The PDK used here is ASAP7 with modified .lib files: the timing, capacitance and power values were changed, while the .lef, .gds and wire RC files are unchanged. All results below are for the modified .lib, and differ from what the original PDK gives.

## src/rtl/fetch_predictor.sv

```systemverilog
// Fetch PC register with an optional fully associative BTB and per-entry history counters.
// Define FETCH_BTB_EN to build the BTB; without it the next PC is redirect > stall > PC+4.
module fetch_predictor #(
    parameter int          B_N      = 16,
    parameter int          b_h      = 2,
    parameter logic [63:0] RESET_PC = 64'h0
) (
    input  logic        clk,
    input  logic        rst,
    input  logic        StallF,
    input  logic        PCSrcE,
    input  logic [63:0] PCTargetE,
    input  logic        UpdValidE,
    input  logic        UpdTakenE,
    input  logic [63:0] UpdPCE,
    input  logic [63:0] UpdTargetE,
    output logic [63:0] PCF,
    output logic [63:0] PCNextF,
    output logic        PredTakenF
);

    logic [63:0] pc_q;
    logic [63:0] pc_next;
    logic        pred_taken;
    logic        btb_pred;
    logic [63:0] btb_target;

`ifdef FETCH_BTB_EN
    localparam int             IW       = $clog2(B_N);
    localparam logic [b_h-1:0] CTR_MAX  = '1;
    localparam logic [b_h-1:0] CTR_WEAK = b_h'(1) << (b_h - 1);

    logic [B_N-1:0] valid_q;
    logic [63:0]    bia_q [B_N];
    logic [63:0]    bta_q [B_N];
    logic [b_h-1:0] ctr_q [B_N];
    logic [IW-1:0]  rr_q;

    logic          f_hit;
    logic [IW-1:0] f_idx;
    logic          u_hit;
    logic [IW-1:0] u_idx;
    logic          any_free;
    logic [IW-1:0] free_idx;

    // Scanning from the top down leaves the lowest matching index in each result.
    always_comb begin
        f_hit    = 1'b0;
        f_idx    = '0;
        u_hit    = 1'b0;
        u_idx    = '0;
        any_free = 1'b0;
        free_idx = '0;
        for (int i = B_N - 1; i >= 0; i--) begin
            if (valid_q[i] && (bia_q[i] == pc_q)) begin
                f_hit = 1'b1;
                f_idx = IW'(i);
            end
            if (valid_q[i] && (bia_q[i] == UpdPCE)) begin
                u_hit = 1'b1;
                u_idx = IW'(i);
            end
            if (!valid_q[i]) begin
                any_free = 1'b1;
                free_idx = IW'(i);
            end
        end
    end

    assign btb_pred   = f_hit && ctr_q[f_idx][b_h-1];
    assign btb_target = bta_q[f_idx];

    logic           wr_en;
    logic           wr_valid;
    logic           wr_bia;
    logic           wr_bta;
    logic           rr_adv;
    logic [IW-1:0]  wr_idx;
    logic [b_h-1:0] wr_ctr;

    always_comb begin
        wr_en    = 1'b0;
        wr_valid = 1'b0;
        wr_bia   = 1'b0;
        wr_bta   = 1'b0;
        rr_adv   = 1'b0;
        wr_idx   = u_idx;
        wr_ctr   = ctr_q[u_idx];
        if (UpdValidE) begin
            if (u_hit) begin
                wr_en = 1'b1;
                if (UpdTakenE) begin
                    wr_valid = 1'b1;
                    wr_bta   = 1'b1;
                    wr_ctr   = (ctr_q[u_idx] == CTR_MAX) ? CTR_MAX : ctr_q[u_idx] + b_h'(1);
                end else if (ctr_q[u_idx] <= b_h'(1)) begin
                    wr_valid = 1'b0;
                    wr_ctr   = '0;
                end else begin
                    wr_valid = 1'b1;
                    wr_ctr   = ctr_q[u_idx] - b_h'(1);
                end
            end else if (UpdTakenE) begin
                wr_en    = 1'b1;
                wr_valid = 1'b1;
                wr_bia   = 1'b1;
                wr_bta   = 1'b1;
                wr_ctr   = CTR_WEAK;
                if (any_free) begin
                    wr_idx = free_idx;
                end else begin
                    wr_idx = rr_q;
                    rr_adv = 1'b1;
                end
            end
        end
    end

    always_ff @(posedge clk or posedge rst) begin
        if (rst) begin
            valid_q <= '0;
            rr_q    <= '0;
            for (int i = 0; i < B_N; i++) begin
                ctr_q[i] <= '0;
            end
        end else begin
            if (wr_en) begin
                valid_q[wr_idx] <= wr_valid;
                ctr_q[wr_idx]   <= wr_ctr;
            end
            if (rr_adv) begin
                rr_q <= rr_q + IW'(1);
            end
        end
    end

    // Tag/target payload is meaningless until Valid is set, so it carries no reset.
    always_ff @(posedge clk) begin
        if (!rst && wr_bia) begin
            bia_q[wr_idx] <= UpdPCE;
        end
        if (!rst && wr_bta) begin
            bta_q[wr_idx] <= UpdTargetE;
        end
    end
`else
    logic unused_upd;
    assign unused_upd = ^{UpdValidE, UpdTakenE, UpdPCE, UpdTargetE, 32'(B_N), 32'(b_h)};
    assign btb_pred   = 1'b0;
    assign btb_target = '0;
`endif

    always_comb begin
        pc_next    = pc_q + 64'd4;
        pred_taken = 1'b0;
        if (PCSrcE) begin
            pc_next = PCTargetE;
        end else if (StallF) begin
            pc_next = pc_q;
        end else if (btb_pred) begin
            pc_next    = btb_target;
            pred_taken = 1'b1;
        end
    end

    always_ff @(posedge clk or posedge rst) begin
        if (rst) begin
            pc_q <= RESET_PC;
        end else begin
            pc_q <= pc_next;
        end
    end

    assign PCF        = pc_q;
    assign PCNextF    = pc_next;
    assign PredTakenF = pred_taken;

endmodule

```

## config.mk

```make
export PLATFORM = asap7
export DESIGN_NAME = fetch_predictor
export DESIGN_NICKNAME = d
export VERILOG_FILES = /design/src/rtl/fetch_predictor.sv
export SDC_FILE = /design/constraint.sdc
export NUM_CORES = 1
export LEC_CHECK = 0
export ABC_CLOCK_PERIOD_IN_PS = 605
export BUFFER_PORTS_ARGS = -buffer_cell BUFx4_ASAP7_75t_R
export CORE_MARGIN = 1.2
export CORE_UTILIZATION = 40
export CORNER = TC
export CTS_CLUSTER_DIAMETER = 5
export DETAILED_ROUTE_END_ITERATION = 7
export PLACE_DENSITY_LB_ADDON = 0.2
export SLEW_MARGIN = 20
export SYNTH_ARGS = -nofsm -noshare
export SYNTH_HDL_FRONTEND = slang
export SYNTH_SLANG_ARGS = --single-unit
export TC_NLDM_LIB_FILES = /design/modified/asap7sc7p5t_AO_RVT_TT_nldm_211120.lib /design/modified/asap7sc7p5t_INVBUF_RVT_TT_nldm_220122.lib /design/modified/asap7sc7p5t_OA_RVT_TT_nldm_211120.lib /design/modified/asap7sc7p5t_SIMPLE_RVT_TT_nldm_211120.lib /design/modified/asap7sc7p5t_SEQ_RVT_TT_nldm_220123.lib
export TNS_END_PERCENT = 20
```

## constraint.sdc

```tcl
# times in ps, capacitances in fF
create_clock -name clk -period 605 [get_ports clk]
set_input_delay 121 -clock clk [delete_from_list [all_inputs] [get_ports clk]]
set_output_delay 121 -clock clk [all_outputs]
set_load 5 [all_outputs]
```

## asap7_excerpts/config.mk

```make
# From asap7/config.mk (excerpt)
# The design's config.mk overrides what is set with ?=.
export DONT_USE_CELLS          = *x1p*_ASAP7* *xp*_ASAP7*
export DONT_USE_CELLS          += SDF* ICG*
export IO_PLACER_H             ?= M4
export IO_PLACER_V             ?= M5
export PLACE_DENSITY ?= 0.60
export MIN_ROUTING_LAYER       ?= M2
export MIN_CLK_ROUTING_LAYER   ?= M4
export MAX_ROUTING_LAYER       ?= M7
```

## asap7_excerpts/tech.lef

```lef
# From asap7/lef/asap7_tech_1x_201209.lef (excerpt)
LAYER M1
  TYPE ROUTING ;
  DIRECTION VERTICAL ;
  PITCH 0.036 ;
  WIDTH 0.018 ;
END M1
LAYER M2
  TYPE ROUTING ;
  DIRECTION HORIZONTAL ;
  WIDTH 0.018 ;
  PITCH 0.045 0.036 ;
END M2
LAYER M3
  TYPE ROUTING ;
  DIRECTION VERTICAL ;
  PITCH 0.036 ;
  WIDTH 0.018 ;
END M3
LAYER M4
  TYPE ROUTING ;
  DIRECTION HORIZONTAL ;
  PITCH 0.048 ;
  WIDTH 0.024 ;
END M4
LAYER M5
  TYPE ROUTING ;
  DIRECTION VERTICAL ;
  PITCH 0.048 ;
  WIDTH 0.024 ;
END M5
LAYER M6
  TYPE ROUTING ;
  DIRECTION HORIZONTAL ;
  PITCH 0.064 ;
  WIDTH 0.032 ;
END M6
LAYER M7
  TYPE ROUTING ;
  DIRECTION VERTICAL ;
  PITCH 0.064 ;
  WIDTH 0.032 ;
  TYPE ROUTING ;
  DIRECTION VERTICAL ;
END M7
# From asap7/lef/asap7sc7p5t_28_R_1x_220121a.lef (excerpt)
SITE asap7sc7p5t
  CLASS CORE ;
  SIZE 0.054 BY 0.270 ;
END asap7sc7p5t
```

## asap7_excerpts/setRC.tcl

```tcl
# From asap7/setRC.tcl (excerpt)
# kohm/um and fF/um, for estimates until the routed wires are extracted.
set_layer_rc -layer M2 -resistance 4.62311E-02 -capacitance 1.84542E-01
set_layer_rc -layer M3 -resistance 3.63251E-02 -capacitance 1.53955E-01
set_layer_rc -layer M4 -resistance 2.03083E-02 -capacitance 1.89434E-01
set_layer_rc -layer M5 -resistance 1.93005E-02 -capacitance 1.71593E-01
set_layer_rc -layer M6 -resistance 1.18619E-02 -capacitance 1.76146E-01
set_layer_rc -layer M7 -resistance 1.25311E-02 -capacitance 1.47030E-01
set_wire_rc -signal -resistance 3.23151E-02 -capacitance 1.73323E-01
set_wire_rc -clock -resistance 5.13971E-02 -capacitance 1.44549E-01
```

## asap7_excerpts/modified/cells.lib

```liberty
/* modified .lib: these are not the original PDK's values */
/* Excerpt of the modified library that the flow read. Cells: for some kinds of gate, the type with
   the most total area after synthesis of run 1. It also covers part of the worst setup path after
   synthesis of run 1. Some of that path's arcs have their delay table, with only the index points
   near the path's slews and loads. Where several tables fit an arc's edges, the slowest sets its
   delay; tables that set no delay on this path are left out. The other tables are samples, cut to
   their first index points. Units and nominal conditions, the same in each file, are given once.
   Other cells, attributes and tables are omitted. */
/* /design/modified/asap7sc7p5t_AO_RVT_TT_nldm_211120.lib (modified) */
library (asap7sc7p5t_AO_RVT_TT_nldm_211120) {
  delay_model : table_lookup;
  capacitive_load_unit (1,ff);
  leakage_power_unit : "1pW";
  time_unit : "1ps";
  voltage_unit : "1V";
  input_threshold_pct_fall : 50;
  input_threshold_pct_rise : 50;
  nom_voltage : 0.7;
  output_threshold_pct_fall : 50;
  output_threshold_pct_rise : 50;
  slew_lower_threshold_pct_fall : 10;
  slew_lower_threshold_pct_rise : 10;
  slew_upper_threshold_pct_fall : 90;
  slew_upper_threshold_pct_rise : 90;
  lu_table_template (delay_template_7x7_x1) {
    variable_1 : input_net_transition;
    variable_2 : total_output_net_capacitance;
  }
  power_lut_template (power_template_7x7_x1) {
    variable_1 : input_transition_time;
    variable_2 : total_output_net_capacitance;
  }
  cell (AO21x1_ASAP7_75t_R) {
    area : 0.08748;
    leakage_power () {
      value : 115.266;
    }
    pin (Y) {
      direction : output;
      function : "(A1 * A2) + (B)";
      max_capacitance : 46.08;
      timing () {
        related_pin : "B";
        timing_sense : positive_unate;
        timing_type : combinational;
        when : "(!A1 * A2)";
        cell_fall (delay_template_7x7_x1) {
          index_1 ("10, 20");
          index_2 ("1.44, 2.88, 5.76");
          values ( \
            "19.0835, 23.0838, 30.4388", \
            "21.0129, 25.0198, 32.3803" \
          );
        }
      }
      internal_power () {
        related_pin : "B";
        when : "(!A1 * !A2)";
        rise_power (power_template_7x7_x1) {
          index_1 ("5, 10, 20");
          index_2 ("0.72, 1.44");
          values ( \
            "0.113201, 0.117741", \
            "0.108541, 0.112825", \
            "0.103976, 0.107587" \
          );
        }
      }
    }
    pin (A1) {
      direction : input;
      capacitance : 0.572706;
    }
    pin (A2) {
      direction : input;
      capacitance : 0.587121;
    }
    pin (B) {
      direction : input;
      capacitance : 0.587859;
    }
  }
}
/* /design/modified/asap7sc7p5t_INVBUF_RVT_TT_nldm_220122.lib (modified) */
library (asap7sc7p5t_INVBUF_RVT_TT_nldm_211120) {
  lu_table_template (delay_template_7x7_x1) {
    variable_1 : input_net_transition;
    variable_2 : total_output_net_capacitance;
  }
  cell (BUFx2_ASAP7_75t_R) {
    area : 0.0729;
    leakage_power () {
      value : 117.326;
    }
    pin (Y) {
      direction : output;
      function : "A";
      max_capacitance : 92.16;
      timing () {
        related_pin : "A";
        timing_sense : positive_unate;
        timing_type : combinational;
        cell_fall (delay_template_7x7_x1) {
          index_1 ("20, 40");
          index_2 ("2.88, 5.76, 11.52, 23.04");
          values ( \
            "38.0831, 45.462, 59.3506, 86.1321", \
            "47.4587, 54.9621, 68.7612, 95.4236" \
          );
        }
      }
    }
    pin (A) {
      direction : input;
      capacitance : 0.486194;
    }
  }
  cell (INVx1_ASAP7_75t_R) {
    area : 0.04374;
    leakage_power () {
      value : 28.6489;
    }
    pin (Y) {
      direction : output;
      function : "!A";
      max_capacitance : 46.08;
      timing () {
        related_pin : "A";
        timing_sense : negative_unate;
        timing_type : combinational;
        cell_rise (delay_template_7x7_x1) {
          index_1 ("5, 10, 20");
          index_2 ("0.72, 1.44");
          values ( \
            "7.18344, 10.2349", \
            "9.04733, 12.0805", \
            "12.0569, 15.8793" \
          );
        }
      }
    }
    pin (A) {
      direction : input;
      capacitance : 0.595131;
    }
  }
}
/* /design/modified/asap7sc7p5t_OA_RVT_TT_nldm_211120.lib (modified) */
library (asap7sc7p5t_OA_RVT_TT_nldm_211120) {
  lu_table_template (delay_template_7x7_x1) {
    variable_1 : input_net_transition;
    variable_2 : total_output_net_capacitance;
  }
  cell (OA211x2_ASAP7_75t_R) {
    area : 0.11664;
    pin (Y) {
      direction : output;
      function : "(A1 * B * C) + (A2 * B * C)";
      max_capacitance : 92.16;
      timing () {
        related_pin : "B";
        timing_sense : positive_unate;
        timing_type : combinational;
        when : "(A1 * A2 * C)";
        cell_fall (delay_template_7x7_x1) {
          index_1 ("20, 40");
          index_2 ("1.44, 2.88, 5.76");
          values ( \
            "56.5915, 62.2642, 71.3354", \
            "67.2962, 72.8939, 82.0369" \
          );
        }
      }
    }
    pin (A1) {
      direction : input;
      capacitance : 0.366069;
    }
    pin (A2) {
      direction : input;
      capacitance : 0.387681;
    }
    pin (B) {
      direction : input;
      capacitance : 0.295359;
    }
    pin (C) {
      direction : input;
      capacitance : 0.303341;
    }
  }
  cell (OAI21x1_ASAP7_75t_R) {
    area : 0.11664;
    leakage_power () {
      value : 121.874;
    }
    pin (Y) {
      direction : output;
      function : "(!A1 * !A2) + (!B)";
      max_capacitance : 46.08;
    }
    pin (A1) {
      direction : input;
      capacitance : 0.8343;
    }
    pin (A2) {
      direction : input;
      capacitance : 0.714373;
    }
    pin (B) {
      direction : input;
      capacitance : 0.938018;
    }
  }
}
/* /design/modified/asap7sc7p5t_SIMPLE_RVT_TT_nldm_211120.lib (modified) */
library (asap7sc7p5t_SIMPLE_RVT_TT_nldm_211120) {
  lu_table_template (delay_template_7x7_x1) {
    variable_1 : input_net_transition;
    variable_2 : total_output_net_capacitance;
  }
  power_lut_template (power_template_7x7_x1) {
    variable_1 : input_transition_time;
    variable_2 : total_output_net_capacitance;
  }
  cell (AND2x2_ASAP7_75t_R) {
    area : 0.08748;
    leakage_power () {
      value : 134.807;
    }
    pin (Y) {
      direction : output;
      function : "(A * B)";
      max_capacitance : 92.16;
      timing () {
        related_pin : "A";
        timing_sense : positive_unate;
        timing_type : combinational;
        cell_rise (delay_template_7x7_x1) {
          index_1 ("5, 10, 20");
          index_2 ("1.44, 2.88, 5.76");
          values ( \
            "20.4065, 24.1694, 30.7071", \
            "21.6785, 25.4301, 31.993", \
            "24.1028, 27.848, 34.3942" \
          );
        }
      }
    }
    pin (A) {
      direction : input;
      capacitance : 0.434993;
    }
    pin (B) {
      direction : input;
      capacitance : 0.47369;
    }
  }
  cell (NAND2x1_ASAP7_75t_R) {
    area : 0.08748;
    leakage_power () {
      value : 68.4266;
    }
    pin (Y) {
      direction : output;
      function : "(!A) + (!B)";
      max_capacitance : 46.08;
      timing () {
        related_pin : "A";
        timing_sense : negative_unate;
        timing_type : combinational;
        cell_rise (delay_template_7x7_x1) {
          index_1 ("5, 10");
          index_2 ("0.72, 1.44, 2.88");
          values ( \
            "12.8676, 16.5432, 23.7123", \
            "14.9947, 18.791, 25.9361" \
          );
        }
      }
    }
    pin (A) {
      direction : input;
      capacitance : 0.910968;
    }
    pin (B) {
      direction : input;
      capacitance : 0.911105;
    }
  }
  cell (NOR3x1_ASAP7_75t_R) {
    area : 0.16038;
    leakage_power () {
      value : 107.739;
    }
    pin (Y) {
      direction : output;
      function : "(!A * !B * !C)";
      max_capacitance : 46.08;
      timing () {
        related_pin : "A";
        timing_sense : negative_unate;
        timing_type : combinational;
        cell_rise (delay_template_7x7_x1) {
          index_1 ("5, 10");
          index_2 ("0.72, 1.44");
          values ( \
            "8.24701, 10.936", \
            "9.45909, 12.2226" \
          );
        }
      }
    }
    pin (A) {
      direction : input;
      capacitance : 1.27636;
    }
    pin (B) {
      direction : input;
      capacitance : 1.23986;
    }
    pin (C) {
      direction : input;
      capacitance : 1.19814;
    }
  }
  cell (OR4x1_ASAP7_75t_R) {
    area : 0.10206;
    leakage_power () {
      value : 83.4973;
    }
    pin (Y) {
      direction : output;
      function : "(A) + (B) + (C) + (D)";
      max_capacitance : 46.08;
      timing () {
        related_pin : "D";
        timing_sense : positive_unate;
        timing_type : combinational;
        cell_fall (delay_template_7x7_x1) {
          index_1 ("20, 40, 80");
          index_2 ("0.72, 1.44, 2.88");
          values ( \
            "35.9896, 39.7016, 45.705", \
            "39.0947, 42.7958, 48.7689", \
            "43.551, 47.3678, 53.5777" \
          );
        }
      }
      internal_power () {
        related_pin : "D";
        rise_power (power_template_7x7_x1) {
          index_1 ("5, 10");
          index_2 ("0.72, 1.44, 2.88");
          values ( \
            "0.0875376, 0.0911392, 0.094276", \
            "0.0847396, 0.0881692, 0.0914614" \
          );
        }
      }
    }
    pin (A) {
      direction : input;
      capacitance : 0.649831;
    }
    pin (B) {
      direction : input;
      capacitance : 0.601522;
    }
    pin (C) {
      direction : input;
      capacitance : 0.597077;
    }
    pin (D) {
      direction : input;
      capacitance : 0.618283;
    }
  }
  cell (OR5x1_ASAP7_75t_R) {
    area : 0.11664;
    pin (Y) {
      direction : output;
      function : "(A) + (B) + (C) + (D) + (E)";
      max_capacitance : 46.08;
      timing () {
        related_pin : "E";
        timing_sense : positive_unate;
        timing_type : combinational;
        cell_fall (delay_template_7x7_x1) {
          index_1 ("5, 10, 20, 40");
          index_2 ("1.44, 2.88, 5.76");
          values ( \
            "45.4871, 52.0791, 62.8766", \
            "46.4564, 53.0866, 63.8803", \
            "48.1762, 54.8009, 65.5929", \
            "51.1285, 57.7439, 68.5345" \
          );
        }
      }
    }
    pin (A) {
      direction : input;
      capacitance : 0.56316;
    }
    pin (B) {
      direction : input;
      capacitance : 0.511937;
    }
    pin (C) {
      direction : input;
      capacitance : 0.510127;
    }
    pin (D) {
      direction : input;
      capacitance : 0.510813;
    }
    pin (E) {
      direction : input;
      capacitance : 0.551479;
    }
  }
  cell (TIEHIx1_ASAP7_75t_R) {
    area : 0.04374;
    leakage_power () {
      value : 0.482258;
    }
    pin (H) {
      direction : output;
      function : "1";
    }
  }
  cell (XNOR2x2_ASAP7_75t_R) {
    area : 0.16038;
    leakage_power () {
      value : 139.557;
    }
    pin (Y) {
      direction : output;
      function : "(A * B) + (!A * !B)";
      max_capacitance : 92.16;
      timing () {
        related_pin : "A";
        timing_sense : positive_unate;
        timing_type : combinational;
        when : "B";
        cell_rise (delay_template_7x7_x1) {
          index_1 ("5, 10, 20");
          index_2 ("1.44, 2.88");
          values ( \
            "23.4613, 27.4207", \
            "24.6983, 28.6572", \
            "27.1069, 31.0527" \
          );
        }
      }
    }
    pin (A) {
      direction : input;
      capacitance : 0.836483;
    }
    pin (B) {
      direction : input;
      capacitance : 0.808699;
    }
  }
}
/* /design/modified/asap7sc7p5t_SEQ_RVT_TT_nldm_220123.lib (modified) */
library (asap7sc7p5t_SEQ_RVT_TT_nldm_220123) {
  lu_table_template (delay_template_7x7) {
    variable_1 : input_net_transition;
    variable_2 : total_output_net_capacitance;
  }
  power_lut_template (passive_power_template_7x1) {
    variable_1 : input_transition_time;
  }
  cell (DFFASRHQNx1_ASAP7_75t_R) {
    area : 0.37908;
    leakage_power () {
      value : 346.266;
    }
    pin (QN) {
      direction : output;
      function : "IQN";
      max_capacitance : 46.08;
      timing () {
        related_pin : "CLK";
        timing_sense : non_unate;
        timing_type : rising_edge;
        cell_rise (delay_template_7x7) {
          index_1 ("5, 10, 20");
          index_2 ("0.72, 1.44");
          values ( \
            "64.6204, 71.1555", \
            "66.7935, 73.3265", \
            "71.0213, 77.5761" \
          );
        }
      }
    }
    pin (CLK) {
      direction : input;
      capacitance : 0.398093;
      internal_power () {
        when : "(!D * !RESETN * !SETN * !QN)";
        rise_power (passive_power_template_7x1) {
          index_1 ("5, 10, 20");
          values ( \
            "0.283035, 0.279954, 0.274782" \
          );
        }
      }
    }
    pin (D) {
      direction : input;
      capacitance : 0.483044;
    }
    pin (RESETN) {
      direction : input;
      capacitance : 0.636219;
    }
    pin (SETN) {
      direction : input;
      capacitance : 0.928327;
    }
    ff (IQN,IQNN) {
      clear : "!SETN";
      clocked_on : "CLK";
      next_state : "!D";
      preset : "!RESETN";
    }
  }
}
```

Results with the modified .lib:
# Use of the excerpt's cells after synthesis of run 1
# cell n area_um2
set synth_cells_by_type {}
lappend synth_cells_by_type {DFFASRHQNx1 64 24.261}
lappend synth_cells_by_type {OR4x1 54 5.511}
lappend synth_cells_by_type {AO21x1 42 3.674}
lappend synth_cells_by_type {INVx1 73 3.193}
lappend synth_cells_by_type {BUFx2 39 2.843}
lappend synth_cells_by_type {OAI21x1 21 2.449}
lappend synth_cells_by_type {OR5x1 19 2.216}
lappend synth_cells_by_type {AND2x2 22 1.925}
lappend synth_cells_by_type {OA211x2 15 1.750}
lappend synth_cells_by_type {NAND2x1 14 1.225}
lappend synth_cells_by_type {NOR3x1 7 1.123}
lappend synth_cells_by_type {XNOR2x2 6 0.962}
lappend synth_cells_by_type {TIEHIx1 1 0.044}
lappend synth_cells_by_type {{other types (22)} 113 13.166}
lappend synth_cells_by_type {total 490 64.342}

# Cell delays on the worst setup path before layout of run 1
# OpenSTA, ideal clock, no wires.
dict set report synth_path_start {
  path_kind {input to output}
  port_arrival_ps 121.0
}
# cell arc edges input_transition_ps load_cap_fF arc_delay_ps out_arrival_ps
set synth_path_arcs {}
lappend synth_path_arcs {OR5x1 {E to Y} {fall to fall} 0.0 2.96 51.4 172.4}
lappend synth_path_arcs {BUFx2 {A to Y} {fall to fall} 29.6 6.36 51.5 223.8}
lappend synth_path_arcs {OR4x1 {D to Y} {fall to fall} 36.8 2.03 44.7 268.5}
lappend synth_path_arcs {OR5x1 {E to Y} {fall to fall} 21.1 1.72 49.6 318.2}
lappend synth_path_arcs {OA211x2 {B to Y} {fall to fall} 22.0 0.59 54.3 372.5}
lappend synth_path_arcs {AO21x1 {B to Y} {fall to fall} 17.9 5.48 31.3 403.8}
dict set report synth_capture {
  arrival_ps 403.8
  required_time_ps 484.0
  path_slack_ps 80.2
}

Results with the modified .lib:
==> results of run 1 <==
==> power by group <==
part / switching, W / internal, W / leakage [nW]
Clock: 0.0000419 / 0.0000383 / 1.88
Combinational: 0.0000913 / 0.0000684 / 56.2
Sequential: 0.0000126 / 0.000119 / 13.5
==> metrics by stage <==
stage / setup WS [ps] / utilization [%]
5_1_grt: -10.88 / 62.05
3_5_place_dp: 5.324 / 56.50
2_1_floorplan: 80.25 / -
4_1_cts: -4.360 / 61.21
6_report: 1.791 / 62.05
3_3_place_gp: 7.259 / 56.13
==> metal layers <==
metal	up-vias	track usage, %	part of all wire, %
M7	-	0	0
M6	0	0	0
M5	0	3.795	4.6
M4	123	4.559	14
M3	589	22.40	48
M2	3474	24.13	34
M1	2306	-	-
==> cells by family after synthesis <==
kind of cell	share of synthesized area (%)
AO/OA/AOI/OAI	23.57
XOR/XNOR	1.745
buffers and inverters	9.971
flip-flops	37.71
other	0.1360
AND/OR/NAND/NOR	26.88
==> critical path, stage by stage (launching register included) <==
cell,delay (ps)
DFFASRHQNx1,91
BUFx3,42
OR4x1,40
OR4x1,37
OR4x2,53
OR4x1,33
OA211x2,56
BUFx6f,36
==> cells in the mapped netlist (2+ instances only) <==
master	count	area, sq um
OR3x1	24	2.100
BUFx6f	2	0.2916
OAI21x1	21	2.449
AOI221x1	4	0.8165
AO22x1	10	1.312
INVx1	73	3.193
OA21x2	12	1.225
OR2x2	17	1.487
NAND2x1	14	1.225
OA221x2	2	0.4666
DFFASRHQNx1	64	24.26
NOR2x1	9	0.7873
AO31x2	4	0.9331
AND2x2	22	1.925
OA31x2	2	0.4374
XNOR2x2	6	0.9623
BUFx2	39	2.843
OR4x1	54	5.511
AOI21x1	2	0.2333
OR5x1	19	2.216
AO21x1	42	3.674
OA211x2	15	1.750
AND3x1	8	0.6998
AOI211x1	5	0.8748
OAI22x1	4	0.5832
NOR3x1	7	1.123
==> cell type report <==
type / instances / area (sq um)
repair buffers: 279 / 28.61
inverters: 73 / 3.222
clock buffers: 14 / 1.691
fillers: 865 / 59.56
tie cells: 65 / 2.843
clock inverters: 2 / 0.1312
flip-flops and latches: 64 / 24.26
well taps: 92 / 2.683
multi-input cells: 310 / 33.94
==> layout by cell type (no fill, tap or decap), types with 6 or more instances in the layout <==
cell,instances
NAND2x1,14
DFFASRHQNx1,64
NOR3x1,6
NOR2x1,9
BUFx4,184
OR3x1,22
INVx1,71
OR4x1,49
OA21x2,12
OR4x2,6
BUFx3,74
OR5x1,18
AO22x1,9
BUFx4f,11
OAI21x1,21
AND2x2,22
OR2x2,17
OA211x2,15
XNOR2x2,6
AND3x1,8
AO21x1,42
BUFx6f,16
TIEHIx1,64
==> what timing repair did <==
action,4_1_cts,5_1_grt
setup endpoints to repair,36,28
gates cloned,1,1
pin swaps,22,21
setup buffers,56,8
gates resized for setup,27,18
hold buffers,0,0
==> worst paths after layout <==
path,startpoint,slack [ps],cells past startpoint,endpoint
max in group asynchronous,rst,453,3,PCF[26]$_DFF_PP0_
max,PCF[8]$_DFF_PP0_,2,7,PCNextF[43]
min,PCTargetE[9],53,2,PCF[9]$_DFF_PP0_
min in group asynchronous,rst,53,2,PCF[7]$_DFF_PP0_
max reg2reg,PCF[8]$_DFF_PP0_,213,7,PCF[43]$_DFF_PP0_
min reg2reg,PCF[0]$_DFF_PP0_,78,2,PCF[0]$_DFF_PP0_
==> results.cfg, run 1 <==
[min_path]
hold_class = input port to flop

[sta]
slew-limit-headroom_pct = 57.08
finalCriticalPeriod_ps = 603.2
fin_tns_setup_ps = 0
report.final.slew_viol_count = 0
skew_ps = 4.819
hold_violations = 0
tightestPinTransition_ps = 137.3
fin_crit_sh_pct = 99.70
setup_viol = 0
hold_ws_ps = 53.20
rsz0062_at_grt = yes
max_freq_mhz = 1658

[global_route]
grt-ovfl-total = 0
grt_usage_pct = 11.24
grt_pass1_vias = 6022
grt_max_degree = 46
grt_pass1_wl_um = 3234

[floorplanning]
rows = 46
ios = 327
die_x_um = 15.08
floorplan.initialDensity_pct = 41.00
die_h_um = 15.08
fp.coreArea_sq_um = 156.9
die_area_sq_um = 227.5

[synth]
synth_area_sq_um = 64.34
synthesis.area_per_instance_sq_um = 0.1313
ys_warn_count = 1
yosysSeqAreaShare_pct = 37.71
yosysUniqueCellTypes = 35
synth-main-ff-cell = DFFASRHQNx1
synthArstFlopShare_pct = 100.0
synth-seq-cells = 64
synth_cells = 490

[worst_setup_path]
worst_ep_required_time_ps = 484
cp_max_fo = 7
worstSetupEndpointType = output port
arrival_ps = 482
critPathKind = flop to output port
cp-start-kind = flop

[route]
initialDrtViolationCount = 146
drt-vias-per-instance = 7.221
drt-pass1-iter-count = 4
drc = 0
ant_nets = 0
wl_m4_um = 293
vias = 6492
wl_m3_um = 1021
finalWirelength_um = 2141
avgRoutedWirePerCell_um = 2.382
wl_m2_um = 727

[outcome]
status = complete, no violations

[power_and_ir_drop]
total_power_w = 0.0003712
p_leak_nw = 71.57
power_density_nw_per_um2 = 3812
vdd_ir_drop_max_v = 0.001102

[clock_tree]
cts_sinks = 64
cts_buffers = 9
cts_tree = built
clockBufferDepth = 2
clk_latency_ps = 92
cts_max_level = 3
path_clk_slew_ps = 29
cts-root-buf = BUFx4

[finish]
stdcell_area_sq_um = 97.38
layout.cells.non_filler = 899
diodes = 0
largest_register_ffs = 64
final_nets = 1000
layout-drive-gt1-share_pct = 48.45
synthToLayoutAreaGrowth_pct = 51.35

[placed_design]
placed_area_sq_um = 88.68
io_buffers = 195
finalWeightedCongestion = 0.5538
dpl.cell_count = 817
dpl.hpwl_um = 1622

[flow_run]
cap_violations = 0
Power figures use the tool's default switching activity.
==> inputs of run 2 (changes only) <==
--- a/config.mk
+++ b/config.mk
@@ -7,12 +7,13 @@
 export LEC_CHECK = 0
 export ABC_CLOCK_PERIOD_IN_PS = 605
 export BUFFER_PORTS_ARGS = -buffer_cell BUFx4_ASAP7_75t_R
-export CORE_MARGIN = 1.2
-export CORE_UTILIZATION = 40
+export CORE_MARGIN = 1
+export CORE_UTILIZATION = 30
 export CORNER = TC
 export CTS_CLUSTER_DIAMETER = 5
 export DETAILED_ROUTE_END_ITERATION = 7
 export PLACE_DENSITY_LB_ADDON = 0.2
+export SKIP_CTS_REPAIR_TIMING = 1
 export SLEW_MARGIN = 20
 export SYNTH_ARGS = -nofsm -noshare
 export SYNTH_HDL_FRONTEND = slang
Results with the modified .lib:
==> run 2 against run 1 <==
Compared with the run above: the run now ends with setup timing unresolved; power is 1.5% lower; highest routed layer is now M6; global-route usage fell by 2.1 points; core utilization down 15 points; maximum frequency fell by 1.5%; critical endpoint is now PCNextF[17].
==> results.cfg, run 2 (synthesized netlist as in run 1, its figures left out) <==
[sta]
skew_ps = 5.780
fin_crit_sh_pct = 101.2
finalCriticalPeriod_ps = 612.1
hold_violations = 0
setup_viol = 6
fin_tns_setup_ps = -16.58
rsz0062_at_grt = yes
report.final.slew_viol_count = 0
tightestPinTransition_ps = 216.3
max_freq_mhz = 1634
slew-limit-headroom_pct = 32.42
setup_slack_ps = -7.148

[worst_setup_path]
worstSetupEndpointType = output port
critical_path.slowest_cell = DFFASRHQNx1
worstRegToRegCells = 7
worst_ep_required_time_ps = 484
critical_path_buf_inv_count = 2
r2r-start = PCF[13]$_DFF_PP0_
critPathTopFamily = simple AND/OR/NAND/NOR gates
cp_max_fo = 10
reg2reg_to = PCF[37]$_DFF_PP0_
cpPeakStageDelay_ps = 97
crit_start = PCF[3]$_DFF_PP0_
ff2ff_setup_slack_ps = 196
critPathKind = flop to output port
cp-start-kind = flop
crit_chain = OR5x2 > BUFx3 > OR4x1 > OR5x1 > AND3x1 > AO21x1 > BUFx4
arrival_ps = 491

[global_route]
grt_max_degree = 59
grt_pass1_vias = 5716
grt_pass1_wl_um = 3187
grt_usage_pct = 9.120
grt-ovfl-total = 0

[floorplanning]
fp.coreArea_sq_um = 208.6
die_area_sq_um = 277.0
floorplan.initialDensity_pct = 30.84
ios = 327
die_h_um = 16.64
die_x_um = 16.64
rows = 53

[finish]
final_common_cell = BUFx4
n_fill_cell = 1165
largest_register_ffs = 64
synthToLayoutAreaGrowth_pct = 51.89
diodes = 0
final_nets = 1005
seq_area_sq_um = 24.26
layout_common_cells = 182 x BUFx4, 82 x BUFx3, 71 x INVx1
layout-drive-gt1-share_pct = 48.95
layout.cells.non_filler = 917
multi_input_area_sq_um = 33.87

[route]
drc = 0
vias = 6375
drt-vias-per-instance = 6.952
finalWirelength_um = 2204
wl_m4_um = 248
avgRoutedWirePerCell_um = 2.403
ant_nets = 0
initialDrtViolationCount = 96
drt-pass1-iter-count = 4
wl_m2_um = 826
wl_m3_um = 1022

[placed_design]
dpl.cell_count = 828
place_ws_ps = -3.783
io_buffers = 195
dpl.hpwl_um = 1670
finalWeightedCongestion = 0.5608

[outcome]
status = finished, violations left
violations = setup timing

[power_and_ir_drop]
power_frac_seq_pct = 36.5
p_switching_w = 0.0001469
internal_power_w = 0.0002188
power_density_nw_per_um2 = 3743
swShare_pct = 40.16
vdd_ir_drop_max_v = 0.001134
combPwrFrac_pct = 43.3
p_leak_nw = 71.37
pwr-share-clk_pct = 20.2

[min_path]
hold_class = input port to flop
min_from = PCTargetE[29]
min_to = PCF[29]$_DFF_PP0_
hold_depth = 2

[clock_tree]
cts_tree = built
cts_max_level = 3
clockBufferDepth = 2
cts_sinks = 64
cts-root-buf = BUFx4
cts_buffers = 9
path_clk_slew_ps = 30
clk_latency_ps = 92

[flow_run]
cap_violations = 0
## run 2: cell type report
class,instances,area share (%)
inverters,73,3.297
clock buffers,12,1.373
tie cells,65,2.909
repair buffers,285,29.57
flip-flops and latches,64,24.82
clock inverters,3,0.2089
multi-input cells,309,34.66
well taps,106,3.163
## run 2: how the worst max path moves through the flow
stage / end / slack (ps) / cells past startpoint
floorplan: PCNextF[24] / 80 / 6
global placement: PCNextF[21] / 0.6 / 8
detailed placement: PCNextF[21] / -4 / 8
CTS: PCNextF[21] / -53 / 7
global route: PCNextF[56] / -23 / 7
finish: PCNextF[17] / -7 / 7
## run 2: metal layers
metal  track usage [%]  vias up  part of all wire [%]
M1                   -     2313                     -
M2               20.39     3452                    37
M3               17.39      483                    46
M4               3.896      125                    11
M5               3.133        2                   4.6
M6                   0        0                  0.18
M7                   0        -                     0
## run 2: worst register-to-register path, delay by kind of cell, from the launching register on
kind	cells	stage delay, ps
and+or+nand+nor	3	156
DFF	1	108
buffers and inverters	2	67
AOI/OAI and AO/OA	2	60
## run 2: power groups by stage
stage	clock network [W]	registers, W	logic (W)
global placement	0	0.000138	0.000143
finish	0.0000740	0.000133	0.000158
global route	0.0000795	0.000134	0.000165
detailed placement	0	0.000138	0.000143
CTS	0.0000751	0.000135	0.000144
floorplan	0	0.000135	0.0000956
## run 2: through the flow
step	cell area [sq um]	util, %	hold WS, ps	power (W)
after floorplan	67.10	-	99.95	0.0002307
after global placement	88.47	42.40	77.25	0.0002809
after detailed placement	88.47	42.40	79.54	0.0002816
after CTS	90.02	43.14	51.03	0.0003538
after global routing	97.73	46.84	44.84	0.0003784
final	97.73	46.84	53.83	0.0003658
==> inputs of run 3 (changes only) <==
--- a/config.mk
+++ b/config.mk
@@ -8,12 +8,13 @@
 export ABC_CLOCK_PERIOD_IN_PS = 605
 export BUFFER_PORTS_ARGS = -buffer_cell BUFx4_ASAP7_75t_R
 export CORE_MARGIN = 1
-export CORE_UTILIZATION = 30
+export CORE_UTILIZATION = 33
 export CORNER = TC
 export CTS_CLUSTER_DIAMETER = 5
 export DETAILED_ROUTE_END_ITERATION = 7
 export PLACE_DENSITY_LB_ADDON = 0.2
 export SKIP_CTS_REPAIR_TIMING = 1
+export SKIP_LAST_GASP = 1
 export SLEW_MARGIN = 20
 export SYNTH_ARGS = -nofsm -noshare
 export SYNTH_HDL_FRONTEND = slang
Results with the modified .lib:
==> run 3 against run 2 <==
Compared with the run above: the run still ends with setup timing unresolved; sequential share of layout area is 0.60 points higher; cell area shrank 2.4%; setup slack got worse by 10 ps; critical path depth shrank 1; sequential power barely moved; final cell count fell by 2.5%; flip-flop and latch count stayed put; clock skew down 0.22 ps; largest cell class unchanged; highest routed layer is now M5.
==> results.cfg, run 3 (synthesized netlist as in run 1, its figures left out) <==
[power_and_ir_drop]
p_switching_w = 0.0001467
power_frac_seq_pct = 36.8
p_leak_nw = 68.24
swShare_pct = 40.38
pwr-share-clk_pct = 21.0
internal_power_w = 0.0002166
vdd_ir_drop_max_v = 0.001073
combPwrFrac_pct = 42.2
power_density_nw_per_um2 = 3808

[sta]
slew-limit-headroom_pct = 38.65
hold_violations = 0
report.final.slew_viol_count = 0
setup_slack_ps = -17.17
max_freq_mhz = 1607
setup_viol = 18
rsz0062_at_grt = yes
finalCriticalPeriod_ps = 622.2
tightestPinTransition_ps = 196.3
fin_crit_sh_pct = 102.8
skew_ps = 5.557

[route]
drt-pass1-iter-count = 4
ant_nets = 0
wl_m4_um = 210
vias = 6224
wl_m2_um = 755
drc = 0
avgRoutedWirePerCell_um = 2.359
initialDrtViolationCount = 161
finalWirelength_um = 2109
drt-vias-per-instance = 6.962
wl_m3_um = 1023

[global_route]
grt_max_degree = 76
grt_pass1_wl_um = 3136
grt_usage_pct = 9.649
grt-ovfl-total = 0
grt_pass1_vias = 5768

[clock_tree]
clockBufferDepth = 2
cts_tree = built
path_clk_slew_ps = 31
cts_sinks = 64
cts_max_level = 3
cts_buffers = 9
clk_latency_ps = 92
cts-root-buf = BUFx4

[floorplanning]
die_x_um = 15.96
floorplan.initialDensity_pct = 33.54
die_area_sq_um = 254.8
rows = 51
ios = 327
fp.coreArea_sq_um = 191.8
die_h_um = 15.96

[worst_setup_path]
cp-start-kind = flop
arrival_ps = 501
cp_max_fo = 6
worst_ep_required_time_ps = 484
ff2ff_setup_slack_ps = 214
worstSetupEndpointType = output port
critPathKind = flop to output port

[finish]
layout-drive-gt1-share_pct = 47.22
final_common_cell = BUFx4
layout_common_cells = 196 x BUFx4, 71 x INVx1, 64 x DFFASRHQNx1, 64 x TIEHIx1, 64 x BUFx3
layout.cells.non_filler = 894
largest_register_ffs = 64
final_nets = 985
synthToLayoutAreaGrowth_pct = 48.31
diodes = 0

[min_path]
hold_class = input port to flop

[placed_design]
dpl.hpwl_um = 1619
dpl.cell_count = 825
io_buffers = 195
finalWeightedCongestion = 0.5554
place_ws_ps = 4.492

[flow_run]
cap_violations = 0

[outcome]
status = finished, violations left
violations = setup timing
## run 3: area by class of cell
| cell class | count | area (sq um) |
|---|---|---|
| clock buffers | 11 | 1.312 |
| clock inverters | 5 | 0.3353 |
| fillers | 1063 | 96.42 |
| inverters | 73 | 3.222 |
| multi-input cells | 309 | 33.69 |
| flip-flops and latches | 64 | 24.26 |
| well taps | 102 | 2.974 |
| tie cells | 65 | 2.843 |
| repair buffers | 265 | 26.78 |
## run 3: stage by stage
stage / total power (W) / instance area [sq um] / setup TNS [ps] / hold WS [ps] / utilization [%]
after floorplan: 0.0002307 / 67.10 / 0 / 99.95 / -
after global placement: 0.0002803 / 88.44 / 0 / 77.29 / 46.10
after detailed placement: 0.0002810 / 88.44 / 0 / 78.25 / 46.10
after CTS: 0.0003560 / 90.09 / -574.8 / 48.38 / 46.96
after global routing: 0.0003762 / 95.43 / -605.0 / 42.79 / 49.74
final: 0.0003634 / 95.43 / -152.6 / 52.16 / 49.74
## run 3: final timing paths
path | start | endpoint | cells past startpoint
worst min-delay path | PCTargetE[15] | PCF[15]$_DFF_PP0_ | 2
worst min register to register | PCF[0]$_DFF_PP0_ | PCF[0]$_DFF_PP0_ | 2
min in group asynchronous | rst | PCF[54]$_DFF_PP0_ | 2
worst max register to register | PCF[37]$_DFF_PP0_ | PCF[62]$_DFF_PP0_ | 6
max in group asynchronous | rst | PCF[6]$_DFF_PP0_ | 3
worst max-delay path | PCF[37]$_DFF_PP0_ | PCNextF[63] | 6
## run 3: critical path, cell delays in order (launching register included)
cell	delay, ps
DFFASRHQNx1	101
OR4x2	58
OR4x1	45
OR5x1	64
OR4x1	38
OA211x2	51
BUFx4	49
## run 3: power by group through the flow
stage / logic, W / clock network [W] / registers, W
detailed placement: 0.000143 / 0 / 0.000138
floorplan: 0.0000956 / 0 / 0.000135
finish: 0.000153 / 0.0000763 / 0.000134
global route: 0.000159 / 0.0000822 / 0.000135
CTS: 0.000143 / 0.0000778 / 0.000135
global placement: 0.000142 / 0 / 0.000138
## run 3: layer usage
layer | vias up | GRT usage (%) | share of wire [%]
M5 | 0 | 4.081 | 5.6
M3 | 459 | 19.22 | 49
M7 | - | 0 | 0
M6 | 0 | 0 | 0
M4 | 122 | 3.191 | 10
M2 | 3368 | 20.74 | 36
M1 | 2275 | - | -
